===== src/rtl/spi_master_pkg.sv =====
// ---------------------------------------------------------------------------
// spi_master_pkg
// Shared constants and types for the host-side SPI master. It holds the
// command bytes, the register map of the UART SPI slave, the frame-engine
// phase enum and the request-sequencer enum. It also provides a helper that
// packs a request into its 32-bit frame word.
// ---------------------------------------------------------------------------
package spi_master_pkg;

    localparam logic [7:0] CMD_WRITE = 8'h00;
    localparam logic [7:0] CMD_READ  = 8'h01;
    localparam logic [7:0] CMD_NOP   = 8'hFF;

    localparam logic [7:0] REG_CONTROL = 8'h00;
    localparam logic [7:0] REG_STATE   = 8'h08;
    localparam logic [7:0] REG_TX_DATA = 8'h10;
    localparam logic [7:0] REG_RX_DATA = 8'h18;
    localparam logic [7:0] REG_BAUD    = 8'h20;

    // The response frame of a read carries no command for the slave.
    localparam logic [31:0] NOP_FRAME = {CMD_NOP, 24'h00_0000};

    // Phases of a transaction. The frame engine walks IDLE/SETUP/HIGH/LOW.
    // The sequencer covers the inter-frame GAP and the RESP pulse.
    typedef enum logic [2:0] {
        IDLE,
        SETUP,
        HIGH,
        LOW,
        GAP,
        RESP
    } state_t;

    // Request sequencer states in the top level. SEQ_FRAME means the frame
    // engine currently owns the bus.
    typedef enum logic [1:0] {
        SEQ_IDLE,
        SEQ_FRAME,
        SEQ_GAP,
        SEQ_RESP
    } seq_t;

    // Pack a request as {cmd, addr, data}. Bit 0 goes out first on the wire.
    function automatic logic [31:0] build_frame(input logic       write,
                                                input logic [7:0]  addr,
                                                input logic [15:0] wdata);
        return write ? {CMD_WRITE, addr, wdata} : {CMD_READ, addr, 16'h0000};
    endfunction

endpackage


===== src/rtl/spi_frame_engine.sv =====
// ---------------------------------------------------------------------------
// spi_frame_engine
// Shifts one 32-bit full-duplex SPI frame in mode 0, LSB first.
// A frame is one SETUP phase followed by 32 HIGH/LOW pairs. Each phase lasts
// CLK_DIV clk cycles, so cs_n is low for CLK_DIV*65 cycles.
//
// Ports:
//   clk, rst_n   system clock, asynchronous active-low reset
//   start        load frame_in and begin a frame (honoured only in IDLE)
//   frame_in     32-bit word to transmit
//   done         high in the last clk cycle of the frame
//   capture      bits sampled from miso; bit k comes from SCK pulse k
//   sck, cs_n    SPI clock (idles 0) and chip select (idles 1)
//   mosi         master data out; 0 while cs_n is high
//   miso         slave data in; sampled directly
// ---------------------------------------------------------------------------
module spi_frame_engine
    import spi_master_pkg::*;
#(
    parameter int CLK_DIV = 4
) (
    input  logic        clk,
    input  logic        rst_n,
    input  logic        start,
    input  logic [31:0] frame_in,
    output logic        done,
    output logic [31:0] capture,
    output logic        sck,
    output logic        cs_n,
    output logic        mosi,
    input  logic        miso
);

    localparam int DIV_W = $clog2(CLK_DIV + 1);

    state_t             state;
    state_t             state_next;
    logic [DIV_W-1:0]   div_cnt;
    logic [4:0]         bit_cnt;
    logic [31:0]        frame;
    logic               div_last;
    logic [4:0]         tx_sel;

    assign div_last = (div_cnt == DIV_W'(CLK_DIV - 1));

    // Phase register. On reset the engine returns to IDLE, which releases
    // cs_n and sck immediately.
    always_ff @(posedge clk or negedge rst_n) begin
        if (!rst_n) begin
            state <= IDLE;
        end else begin
            state <= state_next;
        end
    end

    // Next-phase logic. Each phase lasts one full divider period. The frame
    // ends after the LOW phase of bit 31.
    always_comb begin
        state_next = state;
        done       = 1'b0;
        case (state)
            IDLE:  if (start) state_next = SETUP;
            SETUP: if (div_last) state_next = HIGH;
            HIGH:  if (div_last) state_next = LOW;
            LOW: begin
                if (div_last) begin
                    if (bit_cnt == 5'd31) begin
                        state_next = IDLE;
                        done       = 1'b1;
                    end else begin
                        state_next = HIGH;
                    end
                end
            end
            default: state_next = IDLE;
        endcase
    end

    // Datapath. The divider restarts on every phase change. The bit counter
    // advances at the end of each LOW phase except the last one. miso is
    // taken on the final HIGH cycle, just before SCK falls.
    always_ff @(posedge clk or negedge rst_n) begin
        if (!rst_n) begin
            div_cnt <= '0;
            bit_cnt <= 5'd0;
            frame   <= 32'h0000_0000;
            capture <= 32'h0000_0000;
        end else begin
            if (state == IDLE || state_next != state) begin
                div_cnt <= '0;
            end else begin
                div_cnt <= div_cnt + DIV_W'(1);
            end

            if (state == IDLE && start) begin
                bit_cnt <= 5'd0;
                frame   <= frame_in;
            end else if (state == LOW && div_last && bit_cnt != 5'd31) begin
                bit_cnt <= bit_cnt + 5'd1;
            end

            if (state == HIGH && div_last) begin
                capture[bit_cnt] <= miso;
            end
        end
    end

    // During LOW the next bit is already presented, so it is stable at the
    // following rising edge. After bit 31 the last bit is simply held.
    always_comb begin
        tx_sel = bit_cnt;
        if (state == LOW && bit_cnt != 5'd31) begin
            tx_sel = bit_cnt + 5'd1;
        end
    end

    assign sck  = (state == HIGH);
    assign cs_n = (state == IDLE);
    assign mosi = (state == IDLE) ? 1'b0 : frame[tx_sel];

endmodule


===== src/rtl/spi_master.sv =====
// ---------------------------------------------------------------------------
// spi_master
// Host-side SPI master for the register-mapped UART SPI slave.
// Each accepted request goes out as a 32-bit frame {cmd, addr, data}.
// A read is followed, after a one-cycle cs_n gap, by a NOP frame; the miso
// bits of that NOP frame form the returned word. Every transaction ends with
// at least IDLE_GAP cycles of cs_n high, then a one-cycle rsp_valid pulse.
//
// Ports:
//   clk, rst_n          system clock, asynchronous active-low reset
//   req_valid/ready     request handshake; ready only while idle
//   req_write           1 = register write, 0 = register read
//   req_addr, req_wdata register address and write data
//   rsp_valid           one-cycle completion pulse
//   rsp_rdata           read data (0 for writes), held until next response
//   busy                high from acceptance through rsp_valid
//   sck, cs_n, mosi     SPI outputs
//   miso                SPI input
// ---------------------------------------------------------------------------
module spi_master
    import spi_master_pkg::*;
#(
    parameter int CLK_DIV  = 4,
    parameter int READ_GAP = 1,
    parameter int IDLE_GAP = 8
) (
    input  logic        clk,
    input  logic        rst_n,
    input  logic        req_valid,
    output logic        req_ready,
    input  logic        req_write,
    input  logic [7:0]  req_addr,
    input  logic [15:0] req_wdata,
    output logic        rsp_valid,
    output logic [31:0] rsp_rdata,
    output logic        busy,
    output logic        sck,
    output logic        cs_n,
    output logic        mosi,
    input  logic        miso
);

    localparam int GAP_W = $clog2(IDLE_GAP + READ_GAP + 1) + 1;

    seq_t               seq;
    seq_t               seq_next;
    logic [GAP_W-1:0]   gap_cnt;
    logic               is_read;
    logic               cmd_pending;
    logic               start;
    logic [31:0]        frame_in;
    logic               frame_done;
    logic [31:0]        capture;

    spi_frame_engine #(
        .CLK_DIV (CLK_DIV)
    ) u_engine (
        .clk      (clk),
        .rst_n    (rst_n),
        .start    (start),
        .frame_in (frame_in),
        .done     (frame_done),
        .capture  (capture),
        .sck      (sck),
        .cs_n     (cs_n),
        .mosi     (mosi),
        .miso     (miso)
    );

    // Sequencer state register.
    always_ff @(posedge clk or negedge rst_n) begin
        if (!rst_n) begin
            seq <= SEQ_IDLE;
        end else begin
            seq <= seq_next;
        end
    end

    // Request sequencing. A read whose command frame has just finished does
    // not go to RESP. It restarts the engine with a NOP frame after READ_GAP
    // cycles, so the next cs_n fall lands in the slave's response-load
    // window.
    always_comb begin
        seq_next = seq;
        start    = 1'b0;
        frame_in = build_frame(req_write, req_addr, req_wdata);
        case (seq)
            SEQ_IDLE: begin
                if (req_valid) begin
                    start    = 1'b1;
                    seq_next = SEQ_FRAME;
                end
            end
            SEQ_FRAME: begin
                if (frame_done) seq_next = SEQ_GAP;
            end
            SEQ_GAP: begin
                if (cmd_pending) begin
                    if (gap_cnt == GAP_W'(READ_GAP - 1)) begin
                        start    = 1'b1;
                        frame_in = NOP_FRAME;
                        seq_next = SEQ_FRAME;
                    end
                end else if (gap_cnt == GAP_W'(IDLE_GAP - 1)) begin
                    seq_next = SEQ_RESP;
                end
            end
            SEQ_RESP: seq_next = SEQ_IDLE;
            default:  seq_next = SEQ_IDLE;
        endcase
    end

    // Bookkeeping for the gap counter, read tracking and the response word.
    // rsp_rdata is loaded when leaving GAP so that it is valid during the
    // rsp_valid cycle, and it is held afterwards.
    always_ff @(posedge clk or negedge rst_n) begin
        if (!rst_n) begin
            gap_cnt     <= '0;
            is_read     <= 1'b0;
            cmd_pending <= 1'b0;
            rsp_rdata   <= 32'h0000_0000;
        end else begin
            if (seq_next != seq) begin
                gap_cnt <= '0;
            end else if (seq == SEQ_GAP) begin
                gap_cnt <= gap_cnt + GAP_W'(1);
            end

            if (seq == SEQ_IDLE && req_valid) begin
                is_read     <= ~req_write;
                cmd_pending <= ~req_write;
            end else if (seq == SEQ_GAP && seq_next == SEQ_FRAME) begin
                cmd_pending <= 1'b0;
            end

            if (seq == SEQ_GAP && seq_next == SEQ_RESP) begin
                rsp_rdata <= is_read ? capture : 32'h0000_0000;
            end
        end
    end

    assign req_ready = (seq == SEQ_IDLE);
    assign busy      = (seq != SEQ_IDLE);
    assign rsp_valid = (seq == SEQ_RESP);

endmodule

===== config.mk =====
export PLATFORM = ihp-sg13g2
export DESIGN_NAME = spi_master
export DESIGN_NICKNAME = d
export VERILOG_FILES = /design/src/rtl/spi_master_pkg.sv /design/src/rtl/spi_frame_engine.sv /design/src/rtl/spi_master.sv
export SDC_FILE = /design/constraint.sdc
export NUM_CORES = 1
export LEC_CHECK = 0
export BUFFER_PORTS_ARGS = -buffer_cell sg13g2_buf_2
export CORE_MARGIN = 35
export CORE_UTILIZATION = 53
export CTS_CLUSTER_DIAMETER = 120
export DETAILED_ROUTE_END_ITERATION = 8
export GPL_TIMING_DRIVEN = 0
export PLACE_DENSITY = 0.87
export SLEW_MARGIN = 20
export SYNTH_ARGS = -nofsm -noshare
export SYNTH_HDL_FRONTEND = slang
export SYNTH_HIERARCHICAL = 1
export SYNTH_SLANG_ARGS = --single-unit

===== constraint.sdc =====
create_clock -name clk -period 1.2 [get_ports clk]
set_input_delay 0.06 -clock clk [delete_from_list [all_inputs] [get_ports clk]]
set_output_delay 0.06 -clock clk [all_outputs]
set_load 0.01 [all_outputs]

## Word-level counts from Yosys, hierarchy flattened

Index checks and enable logic that the tools add are counted.

- Word-level logic and storage cells: 86
- Register bits after elaboration: 116
- Output and inout bits: 38

- Multiplexer cells: 38
- Magnitude comparators: 3
- Reductions and logical operators: 17
- Bitwise logic cells: 1
- Equal/unequal tests: 14
- $add $sub $neg: 3

Operator list:

| cell | count |
|---|---|
| $mux W32 | 4 |
| $bwmux W32 | 1 |
| $mux W25 | 1 |
| $mux W5 | 5 |
| $mux W3 | 5 |
| $lt A5 B6 Y1 const B | 2 |
| $mux W2 | 6 |
| $pmux W3 S4 | 1 |
| $mux W1 | 11 |
| $add A5 B1 Y5 const B | 2 |
| $eq A3 B2 Y1 const B | 3 |
| $logic_and A1 B1 Y1 | 9 |
| $pmux W2 S4 | 1 |
| $reduce_bool A2 Y1 | 4 |
| $eq A2 B2 Y1 const B | 3 |
| $bmux W1 S5 | 1 |
| $demux W1 S5 | 1 |
| $eq A5 B3 Y1 const B | 1 |
| $eq A5 B5 Y1 const B | 1 |
| $ge A5 B1 Y1 const B | 1 |
| $logic_not A5 Y1 | 1 |
| $ne A5 B5 Y1 const B | 1 |
| $eq A2 B1 Y1 const B | 2 |
| $add A3 B1 Y3 const B | 1 |
| other kinds (8) | 8 |

## Logic depth before layout (Yosys ltp)

Gate-level depths: netlist of run 1.

- Depth after elaboration: 10
- Mapped depth: 9
- Mapped depth without buffers: 8

## By module

The synthesis of run 1 kept the hierarchy.

By module, submodules not included:

| module | sequential area each (sq um) | cells an instance | area an instance (sq um) | instances |
|---|---|---|---|---|
| spi_frame_engine | 3625.2 | 324 | 6711.4 | 1 |
| spi_master | 2008.5 | 229 | 3764.8 | 1 |

## Worst setup path after synthesis of run 1

OpenSTA, ideal clock, no wires.

- Path type: reg-to-reg
- From: register cmd_pending
- To: register u_engine.frame[25]
- Path slack: -0.110 ns
- Cell stages (with the launch flop): 8
- Data arrival time: 1.188 ns
- Setup time: 0.122 ns
- Data required time: 1.078 ns
- Cells stage by stage: dfrbpq_1 -> nor2b_1 -> nand4_1 -> a21oi_1 -> and2_1 -> buf_1 -> buf_2 -> mux2_1

- Longest elaborated chain between the ends: 3

Ends and longest elaborated chain:

| element | RTL line | source |
|---|---|---|
| start, declared | spi_master.sv:49 | `logic cmd_pending;` |
| start signal, assigned | spi_master.sv:131 | `cmd_pending <= ~req_write;` |
| $mux W1 | spi_master.sv:98 | `if (cmd_pending) begin` |
| $pmux W1 S2 | spi_master.sv:87 | `case (seq)` |
| net start | spi_master.sv:50 | `logic start;` |
| $logic_and A1 B1 Y1 | spi_frame_engine.sv:95 | `if (state == IDLE && start) begin` |
| end signal, assigned | spi_frame_engine.sv:97 | `frame <= frame_in;` |
| end, declared | spi_frame_engine.sv:40 | `logic [31:0] frame;` |

The timed path passes the listed nets, and every way through them passes these cells.
A chain may end at the register's enable or synchronous reset.

## Worst setup path after layout of run 1

- From: register u_engine.state[1]
- To: output port mosi

- Longest elaborated chain between the ends: 6

Ends and longest elaborated chain:

| element | RTL line | source |
|---|---|---|
| start, declared | spi_frame_engine.sv:36 | `state_t state;` |
| start signal, assigned | spi_frame_engine.sv:52 | `state <= state_next;` |
| $eq A3 B2 Y1 | spi_frame_engine.sv:112 | `if (state == LOW && bit_cnt != 5'd31) begin` |
| $logic_and A1 B1 Y1 | spi_frame_engine.sv:112 |  |
| $mux W5 | spi_frame_engine.sv:112 |  |
| $bmux W1 S5 | spi_frame_engine.sv:119 | `assign mosi = (state == IDLE) ? 1'b0 : frame[tx_sel];` |
| $mux W1 (not written as such) | spi_frame_engine.sv:119 |  |
| $mux W1 (*) | spi_frame_engine.sv:119 |  |
| end, declared | spi_master.sv:39 | `output logic mosi,` |

Every way passes the cells marked *; elsewhere a longest branch is shown, timed or not. The select of a mux whose other input is x is not followed.

==> flow_summary_export.csv, run 1 <==
group,metric,value,unit
outcome,status,"finished, violations left",
outcome,failed_checks,"fanout limit, setup timing",
power,power.density,708,nW/um^2
setup_path,r2r-start,"u_engine/bit_cnt[3]",
setup_path,reg2reg_depth,21,
floorplanning,die_w,211,um
floorplanning,die_h,211,um
clock_network,root_buffer,"buf_8",
timing,drv_fanout,1,
cells_and_area,drive_gt1_frac,0.317,
timing,maxSlewViolCount,0,
detailed_routing,wl_per_cell,31.6,um
setup_path,endpoint_kind,"primary output",
detailed_routing,drt_iter0_drc,439,
global_route,gr-total-overflow,0,
cells_and_area,post-route-util,0.812,
clock_network,cts_sinks,115,
clock_network,htreeDepth,5,
timing,skew,0.0146,ns
placement,portBuffers,65,
detailed_routing,wl_metal2,14100,um
setup_path,regToRegEndpoint,"u_engine/bit_cnt[0]",
setup_path,cp_max_fo,8,
detailed_routing,firstDrtPassIters,5,
global_route,grt_util_all_layers,0.0750,
synthesis,syn_area,10500,sq um
cells_and_area,fillers,587,
timing,fin_ws,-0.754,ns
cells_and_area,final_cell_mix,"buf_1, dfrbpq_1, buf_2",
detailed_routing,routed_wl,27500,um
synthesis,yosysSeqAreaShare,0.538,
timing,relSlewSlack,0.900,
global_route,grt_pass1_wl,38400,um
synthesis,yosysTopAreaCell,"dfrbpq_1",
detailed_routing,top_layer,"Metal5",
clock_network,insertion_delay,0.37,ns
detailed_routing,vias,5601,
placement,gp_congestion,0.530,
synthesis,avgSynthCellArea,18.9,sq um
synthesis,netlist_instances,553,
setup_path,worstSetupPathType,"flop to primary output",
power,leakage,0.407,uW
global_route,grt_max_degree,17,
timing,period_minus_slack,1.95,ns
synthesis,synthDistinctLibCells,33,
synthesis,synth_top_area_frac,0.538,
cells_and_area,insertedDiodeCount,0,
setup_path,arrival,1.89,ns
floorplanning,rows,36,
power,power,11000,uW
cells_and_area,final_common_cell,"buf_1",
clock_network,path_clk_slew,0.02,ns
timing,fmax,512,MHz
setup_path,crit_path_start_kind,"flop",
setup_path,slowest_stage,"mux4_1",
global_route,antenna_found_initial,0,
clock_network,cts_tree,"done",
timing,rsz0062_at_grt,"yes",
clock_network,cts_buffer_depth,3,
setup_path,path_cells,"buf_2 > nand4_1 > buf_1 > nor2_2 > buf_8 > buf_4 > nor3_1 > nor3_1 > mux4_1 > mux2_1 > a21o_1 > buf_8",
cells_and_area,syn2layout_area_growth,47.8,%
global_route,grt_pass1_vias,5295,
clock_network,cts_buffers,49,
setup_path,critPathMaxStageDelay,0.21,ns
detailed_routing,antenna_left,0,
placement,dp_hpwl,16000,um
flow_run,cap_violations,0,
cells_and_area,final_nets,890,
detailed_routing,via_per_inst,6.42,
detailed_routing,wl_metal4,2890,um
floorplanning,tapCellCount,0,
floorplanning,io_pins,67,
detailed_routing,drc,0,
setup_path,cp_data_required_time,1.14,ns
power,peakVddDrop,19.9,mV
detailed_routing,dr_wl_metal3,10600,um
timing,setup_viol,74,
floorplanning,core_area,19100,sq um
synthesis,synth.yosys.warnings,4,
setup_path,crit_start,"u_engine/state[1]",
synthesis,netlist_top_cells_area,"dfrbpq_1, mux2_1, nand2_1, o21ai_1, and2_1",
hold_path,hold_class,"input pin to async pin",
timing,timing.final.hold_violations,0,
timing,finalCritPeriodShare,1.63,
synthesis,syn-num-nets,582,
floorplanning,dieArea,44400,sq um
setup_path,rrSetupSlack,-0.70,ns
floorplanning,start_util,0.549,
timing,tightest_slew,0.252,ns
synthesis,synth_flop_cell,"dfrbpq_1",
synthesis,synth_seq_cells,115,
==> power breakdown <==
group          switching (uW)  internal (uW)  total, uW
Clock                    1620           3980       5600
Combinational             103            111        214
Sequential               8.78           5140       5150
==> metal layers <==
layer	vias up	global-route usage
Metal1	2635	-
Metal2	2562	0.196
Metal3	396	0.108
Metal4	8	0.00551
Metal5	-	0
==> kinds of logic after synthesis <==
group,count (synthesis),share of synthesized area
AND/OR/NAND/NOR,239,0.194
flip-flops,115,0.538
multiplexers,75,0.138
AO/OA/AOI/OAI,68,0.0623
buffers and inverters,51,0.0610
XOR/XNOR,5,0.00693
==> Yosys cell counts, types with 12 or more instances <==
master    number
a21oi_1       13
nand3_1       16
nand4_1       12
inv_1         14
dfrbpq_1     115
o21ai_1       46
and2_1        30
nor2_1        36
buf_1         15
mux2_1        71
nand2_1       83
nor3_1        26
==> cell type report <==
type / count / area (sq um) / share of cell area
Timing Repair Buffer: 258 / 2990 / 0.193
Multi-Input combinational cell: 387 / 4470 / 0.289
Buffer: 36 / 717 / 0.0463
Sequential cell: 115 / 5650 / 0.365
Clock inverter: 13 / 70.8 / 0.00457
Clock buffer: 49 / 1500 / 0.0972
Inverter: 14 / 78.0 / 0.00504
==> metrics by stage <==
step	area [sq um]	setup WS (ns)	TNS, ns	instances	hold slack, ns
global placement	11100	-0.434	-53.22	618	0.268
finish	15500	-0.754	-10.04	872	0.0687
global route	15500	-0.862	-15.55	872	0.0751
detailed placement	11500	-0.607	-32.97	667	0.275
floorplan	10500	-0.0462	-0.0462	553	0.157
CTS	14800	-0.654	-2.04	840	0.0649
==> worst max-delay path: cells and delay by family (launching register included) <==
family	cells	cell delay, ns
muxes	2	0.31
and+or+nand+nor	4	0.41
buffers and inverters	5	0.49
AOI/OAI and AO/OA	1	0.12
DFF	1	0.19
==> registers in the layout, indices dropped and copies added, names as in the netlist <==
| signal | flops |
|---|---|
| cmd_pending | 1 |
| gap_cnt | 5 |
| is_read | 1 |
| rsp_rdata | 32 |
| seq | 2 |
| u_engine/bit_cnt | 5 |
| u_engine/capture | 32 |
| u_engine/div_cnt | 3 |
| u_engine/frame | 32 |
| u_engine/state | 2 |
==> how the worst max path moves through the flow <==
stage,to,slack [ns],cells after the start
2_1_floorplan,mosi,-0.05,9
3_3_place_gp,rsp_rdata[25],-0.43,1
3_5_place_dp,mosi,-0.61,11
4_1_cts,mosi,-0.65,10
5_1_grt,mosi,-0.86,12
6_report,mosi,-0.75,12
==> what timing repair did <==
action	4_1_cts	5_1_grt
endpoints found under the hold margin	29	0
endpoints found under the setup margin	108	103
setup buffers	86	43
hold buffers	27	0
cloned	0	0
pin swaps	26	40
gates resized for setup	104	75
Power figures use the tool's default switching activity.
==> inputs of run 2 (changes only) <==
CORE_MARGIN = 20   (was 35)
==> flow_summary_export.csv, run 2 (synthesis results as in run 1) <==
group,metric,value,unit
timing,whs,0.0718,ns
clock_network,insertion_delay,0.37,ns
flow_run,cap_violations,0,
timing,tightest_slew,0.275,ns
placement,dp.cells,667,
setup_path,worstSetupPathType,"flop to primary output",
cells_and_area,syn2layout_area_growth,47.4,%
floorplanning,die_h,181,um
detailed_routing,wl_per_cell,30.9,um
clock_network,path_clk_slew,0.02,ns
clock_network,cts_tree,"done",
timing,fin_ws,-0.666,ns
cells_and_area,finalNonFillerCells,851,
clock_network,root_buffer,"buf_8",
floorplanning,dieArea,32600,sq um
detailed_routing,drt_iter0_drc,458,
floorplanning,core_area,19100,sq um
cells_and_area,final_common_cell,"dfrbpq_1",
detailed_routing,firstDrtPassIters,5,
placement,dp_slack,-0.581,ns
global_route,grt_pass1_vias,5293,
hold_path,hold_class,"input pin to async pin",
cells_and_area,final_nets,869,
floorplanning,tapCellCount,0,
cells_and_area,insertedDiodeCount,0,
setup_path,rrSetupSlack,-0.59,ns
cells_and_area,drive_gt1_frac,0.328,
detailed_routing,routed_wl,26300,um
placement,gp_congestion,0.524,
floorplanning,io_pins,67,
detailed_routing,drc,0,
clock_network,htreeDepth,5,
power,power.density,713,nW/um^2
setup_path,arrival,1.81,ns
cells_and_area,fillers,621,
global_route,grt_pass1_wl,39100,um
setup_path,regToRegEndpoint,"u_engine/bit_cnt[0]",
setup_path,cp_max_fo,7,
detailed_routing,vias,5544,
power,power,11000,uW
setup_path,crit_path_start_kind,"flop",
setup_path,cp_data_required_time,1.14,ns
timing,fmax,536,MHz
timing,skew,0.00866,ns
cells_and_area,largestRegisters,"rsp_rdata: 32 flops, u_engine/capture: 32 flops, u_engine/frame: 32 flops",
clock_network,cts_sinks,115,
cells_and_area,final_cell_mix,"dfrbpq_1, buf_1, buf_2",
setup_path,endpoint_kind,"primary output",
outcome,status,"finished, violations left",
outcome,failed_checks,"fanout limit, setup timing",
power,leakage,0.403,uW
timing,relSlewSlack,0.890,
placement,dp_hpwl,14800,um
setup_path,reg2reg_depth,20,
power,peakVddDrop,20.2,mV
floorplanning,start_util,0.549,
clock_network,cts_buffer_depth,3,
global_route,grt_max_degree,17,
placement,dpl-instance-area,11500,sq um
setup_path,r2r-start,"u_engine/bit_cnt[4]",
timing,setup_viol,91,
detailed_routing,via_per_inst,6.51,
cells_and_area,fin_area,15400,sq um
clock_network,cts_buffers,49,
timing,drv_fanout,1,
timing,period_minus_slack,1.87,ns
detailed_routing,antenna_left,0,
floorplanning,die_w,181,um
global_route,grt_util_all_layers,0.105,
global_route,antenna_found_initial,0,
floorplanning,rows,36,
timing,timing.final.hold_violations,0,
global_route,gr-total-overflow,0,
timing,maxSlewViolCount,0,
timing,rsz0062_at_grt,"yes",
timing,finalCritPeriodShare,1.56,
placement,portBuffers,65,
## run 2: changes by cell type in the layout (fill, tap and decap cells not counted), moves of 5 or more
cell / previous run / this run
buf_1: 121 / 100
buf_4: 16 / 8
buf_16: 32 / 38
buf_2: 87 / 93
nor3_1: 17 / 12
nor3_2: 9 / 14
## run 2: layer usage
metal	GRT usage	wire length (um)	part of all wire	up-vias
Metal1	-	-	-	2593
Metal2	0.299	14500	0.55	2577
Metal5	0	0	0	-
Metal4	0.00725	2390	0.091	0
Metal3	0.134	9430	0.36	374
## run 2: through the flow
step,utilization,setup TNS (ns)
2_1_floorplan,-,-0.0462
3_3_place_gp,0.583,-54.49
4_1_cts,0.790,-3.47
3_5_place_dp,0.602,-31.60
6_report,0.810,-7.08
5_1_grt,0.810,-13.35
## run 2: worst max-delay path by stage
stage	endpoint	startpoint	cells after the start
3_5_place_dp	mosi	u_engine/state[0]	11
3_3_place_gp	rsp_rdata[20]	rst_n	1
5_1_grt	mosi	u_engine/state[1]	12
6_report	mosi	u_engine/bit_cnt[4]	9
2_1_floorplan	mosi	u_engine/bit_cnt[0]	9
4_1_cts	mosi	u_engine/state[0]	11
## run 2: worst max-delay path, stage by stage (launching register included)
cell      delay (ns)
dfrbpq_2        0.21
nand4_1         0.17
buf_2           0.13
a21oi_2         0.14
buf_16          0.12
mux4_1          0.22
a221oi_1        0.17
nor4_1          0.07
a21o_1          0.13
buf_2           0.09
## run 2: layout make-up
type,count,area (sq um),share of cell area
repair buffers,241,3060,0.198
clock inverters,13,70.8,0.00458
multi-input cells,387,4470,0.289
clock buffers,49,1500,0.0974
inverters,14,76.2,0.00493
plain buffers,32,608,0.0394
flip-flops and latches,115,5660,0.366
## run 2: what timing repair did
| item | CTS | global route |
|---|---|---|
| hold buffers | 27 | 1 |
| setup buffers | 81 | 27 |
| hold endpoints to repair | 29 | 2 |
| endpoints found under the setup margin | 107 | 109 |
| pin swaps | 54 | 28 |
| gates resized for setup | 150 | 51 |
## run 2: power breakdown
part	switching [uW]	internal, uW
clock	1670	3980
combinational	105	108
sequential	8.80	5140
==> inputs of run 3 (changes only) <==
CORE_UTILIZATION = 54   (was 53)
CTS_BUF_LIST = sg13g2_buf_4 sg13g2_buf_8   (was not set)
CTS_CLUSTER_DIAMETER = not set   (was 120)
PLACE_DENSITY = 0.88   (was 0.87)
==> flow_summary_export.csv, run 3 (synthesis results as in run 1) <==
group,metric,value,unit
outcome,status,"finished, violations left",
outcome,failed_checks,"fanout limit, setup timing",
detailed_routing,vias,5540,
power,power,9780,uW
cells_and_area,final_cell_mix,"dfrbpq_1, buf_1, buf_2",
floorplanning,tapCellCount,0,
floorplanning,die_h,179,um
detailed_routing,drc,0,
cells_and_area,final_common_cell,"dfrbpq_1",
timing,tightest_slew,0.263,ns
cells_and_area,final_nets,839,
setup_path,cp_data_required_time,1.14,ns
global_route,antenna_found_initial,0,
detailed_routing,via_per_inst,6.75,
timing,finalCritPeriodShare,1.55,
placement,dp_hpwl,15000,um
setup_path,path_cells,"buf_8 > nand4_1 > a21oi_2 > buf_8 > buf_16 > mux4_1 > a221oi_1 > nor4_2 > a21o_1 > buf_2",
setup_path,r2r-start,"cmd_pending",
clock_network,cts_tree,"done",
placement,gp_congestion,0.518,
placement,dp.cells,668,
clock_network,insertion_delay,0.30,ns
global_route,gr-total-overflow,0,
clock_network,cts_buffers,49,
global_route,grt_util_all_layers,0.103,
setup_path,regToRegEndpoint,"gap_cnt[3]",
timing,fin_ws,-0.662,ns
timing,drv_fanout,1,
detailed_routing,wl_per_cell,32.8,um
clock_network,root_buffer,"buf_8",
detailed_routing,antenna_left,0,
setup_path,critPathMaxStageDelay,0.23,ns
setup_path,cp_max_fo,6,
power,peakVddDrop,11.1,mV
cells_and_area,fin_area,14800,sq um
setup_path,slowest_stage,"mux4_1",
setup_path,arrival,1.80,ns
setup_path,crit_buf_inv,4,
timing,rsz0062_at_grt,"yes",
timing,skew,0.00898,ns
global_route,grt_max_degree,17,
cells_and_area,syn2layout_area_growth,41.4,%
cells_and_area,finalNonFillerCells,821,
cells_and_area,largestRegisters,"rsp_rdata: 32 flops, u_engine/capture: 32 flops, u_engine/frame: 32 flops",
detailed_routing,firstDrtPassIters,4,
floorplanning,die_w,179,um
setup_path,rrSetupSlack,-0.11,ns
detailed_routing,drt_iter0_drc,488,
setup_path,worstSetupPathType,"flop to primary output",
floorplanning,rows,36,
global_route,grt_pass1_wl,37100,um
power,power.density,660,nW/um^2
setup_path,critPathMostFrequentCell,"buf_8",
setup_path,critPathTopFamily,"compound AO/OA/AOI/OAI gates",
timing,maxSlewViolCount,0,
timing,setup_viol,66,
placement,dpl-instance-area,11500,sq um
floorplanning,dieArea,32100,sq um
clock_network,path_clk_slew,0.03,ns
cells_and_area,multiInputGateArea,4530,sq um
hold_path,hold_class,"input pin to flop",
floorplanning,start_util,0.555,
cells_and_area,insertedDiodeCount,0,
cells_and_area,drive_gt1_frac,0.340,
floorplanning,core_area,18900,sq um
cells_and_area,fillers,640,
cells_and_area,seqCellArea,5660,sq um
setup_path,crit_path_start_kind,"flop",
timing,timing.final.hold_violations,0,
flow_run,cap_violations,0,
timing,period_minus_slack,1.86,ns
placement,portBuffers,65,
setup_path,crit_start,"u_engine/bit_cnt[1]",
detailed_routing,routed_wl,26900,um
clock_network,cts_buffer_depth,3,
timing,relSlewSlack,0.895,
setup_path,endpoint,"mosi",
timing,fmax,537,MHz
setup_path,worst-path-stages,10,
clock_network,htreeDepth,5,
power,leakage,0.418,uW
cells_and_area,post-route-util,0.785,
floorplanning,io_pins,67,
clock_network,cts_sinks,115,
global_route,grt_pass1_vias,5139,
setup_path,reg2reg_depth,12,
setup_path,endpoint_kind,"primary output",
[run 3: where the power goes]
group          internal (uW)  switching [uW]
logic                   66.8            95.5
registers               5140            9.30
clock network           3010            1450
total                   8220            1560
[run 3: layer usage]
metal	wire, um	GRT usage	share of wire	vias to the layer above
Metal1	-	-	-	2534
Metal4	2520	0.00598	0.094	10
Metal2	14700	0.292	0.54	2634
Metal5	59	0	0.0022	-
Metal3	9690	0.135	0.36	362
[run 3: worst min path at each step]
stage          slack, ns  depth (start not counted)             endpoint                start
6_report            0.02                          3    u_engine/frame[2]         req_wdata[2]
5_1_grt            0.008                          3    u_engine/frame[2]         req_wdata[2]
4_1_cts            0.007                          3    u_engine/frame[2]         req_wdata[2]
3_5_place_dp        0.27                          1  u_engine/div_cnt[0]  u_engine/div_cnt[0]
3_3_place_gp        0.27                          1  u_engine/div_cnt[0]  u_engine/div_cnt[0]
2_1_floorplan       0.16                          0          cmd_pending                rst_n
[run 3: area by class of cell]
class                      count  area share
multi-input combinational    387       0.306
sequential                   115       0.382
timing repair buffer         206       0.169
clock inverter                13     0.00478
clock buffer                  49      0.0780
buffer                        37      0.0549
inverter                      14     0.00539
[run 3: metrics by stage]
step | worst slack [ns] | hold WS, ns | setup TNS [ns]
finish | -0.662 | 0.0201 | -5.15
CTS | -0.574 | 0.00740 | -1.21
floorplan | -0.0462 | 0.157 | -0.0462
global placement | -0.435 | 0.267 | -53.78
global route | -0.746 | 0.00783 | -9.83
detailed placement | -0.595 | 0.275 | -33.78
[run 3: timing repair]
| action | in CTS | in global routing |
|---|---|---|
| resized for setup | 118 | 78 |
| setup endpoints to repair | 107 | 108 |
| pin swaps | 37 | 49 |
| hold endpoints to repair | 4 | 0 |
| setup buffers | 71 | 32 |
| hold buffers | 4 | 0 |
[run 3: worst register-to-register path, stage delays in order (launching register included)]
cell      delay (ns)
dfrbpq_2        0.18
nor2b_2         0.12
nand4_1         0.17
buf_1           0.11
buf_1           0.06
buf_1           0.06
buf_1           0.06
buf_1           0.06
buf_1           0.06
buf_1           0.06
buf_2           0.07
nand4_1         0.08
a21oi_1         0.08
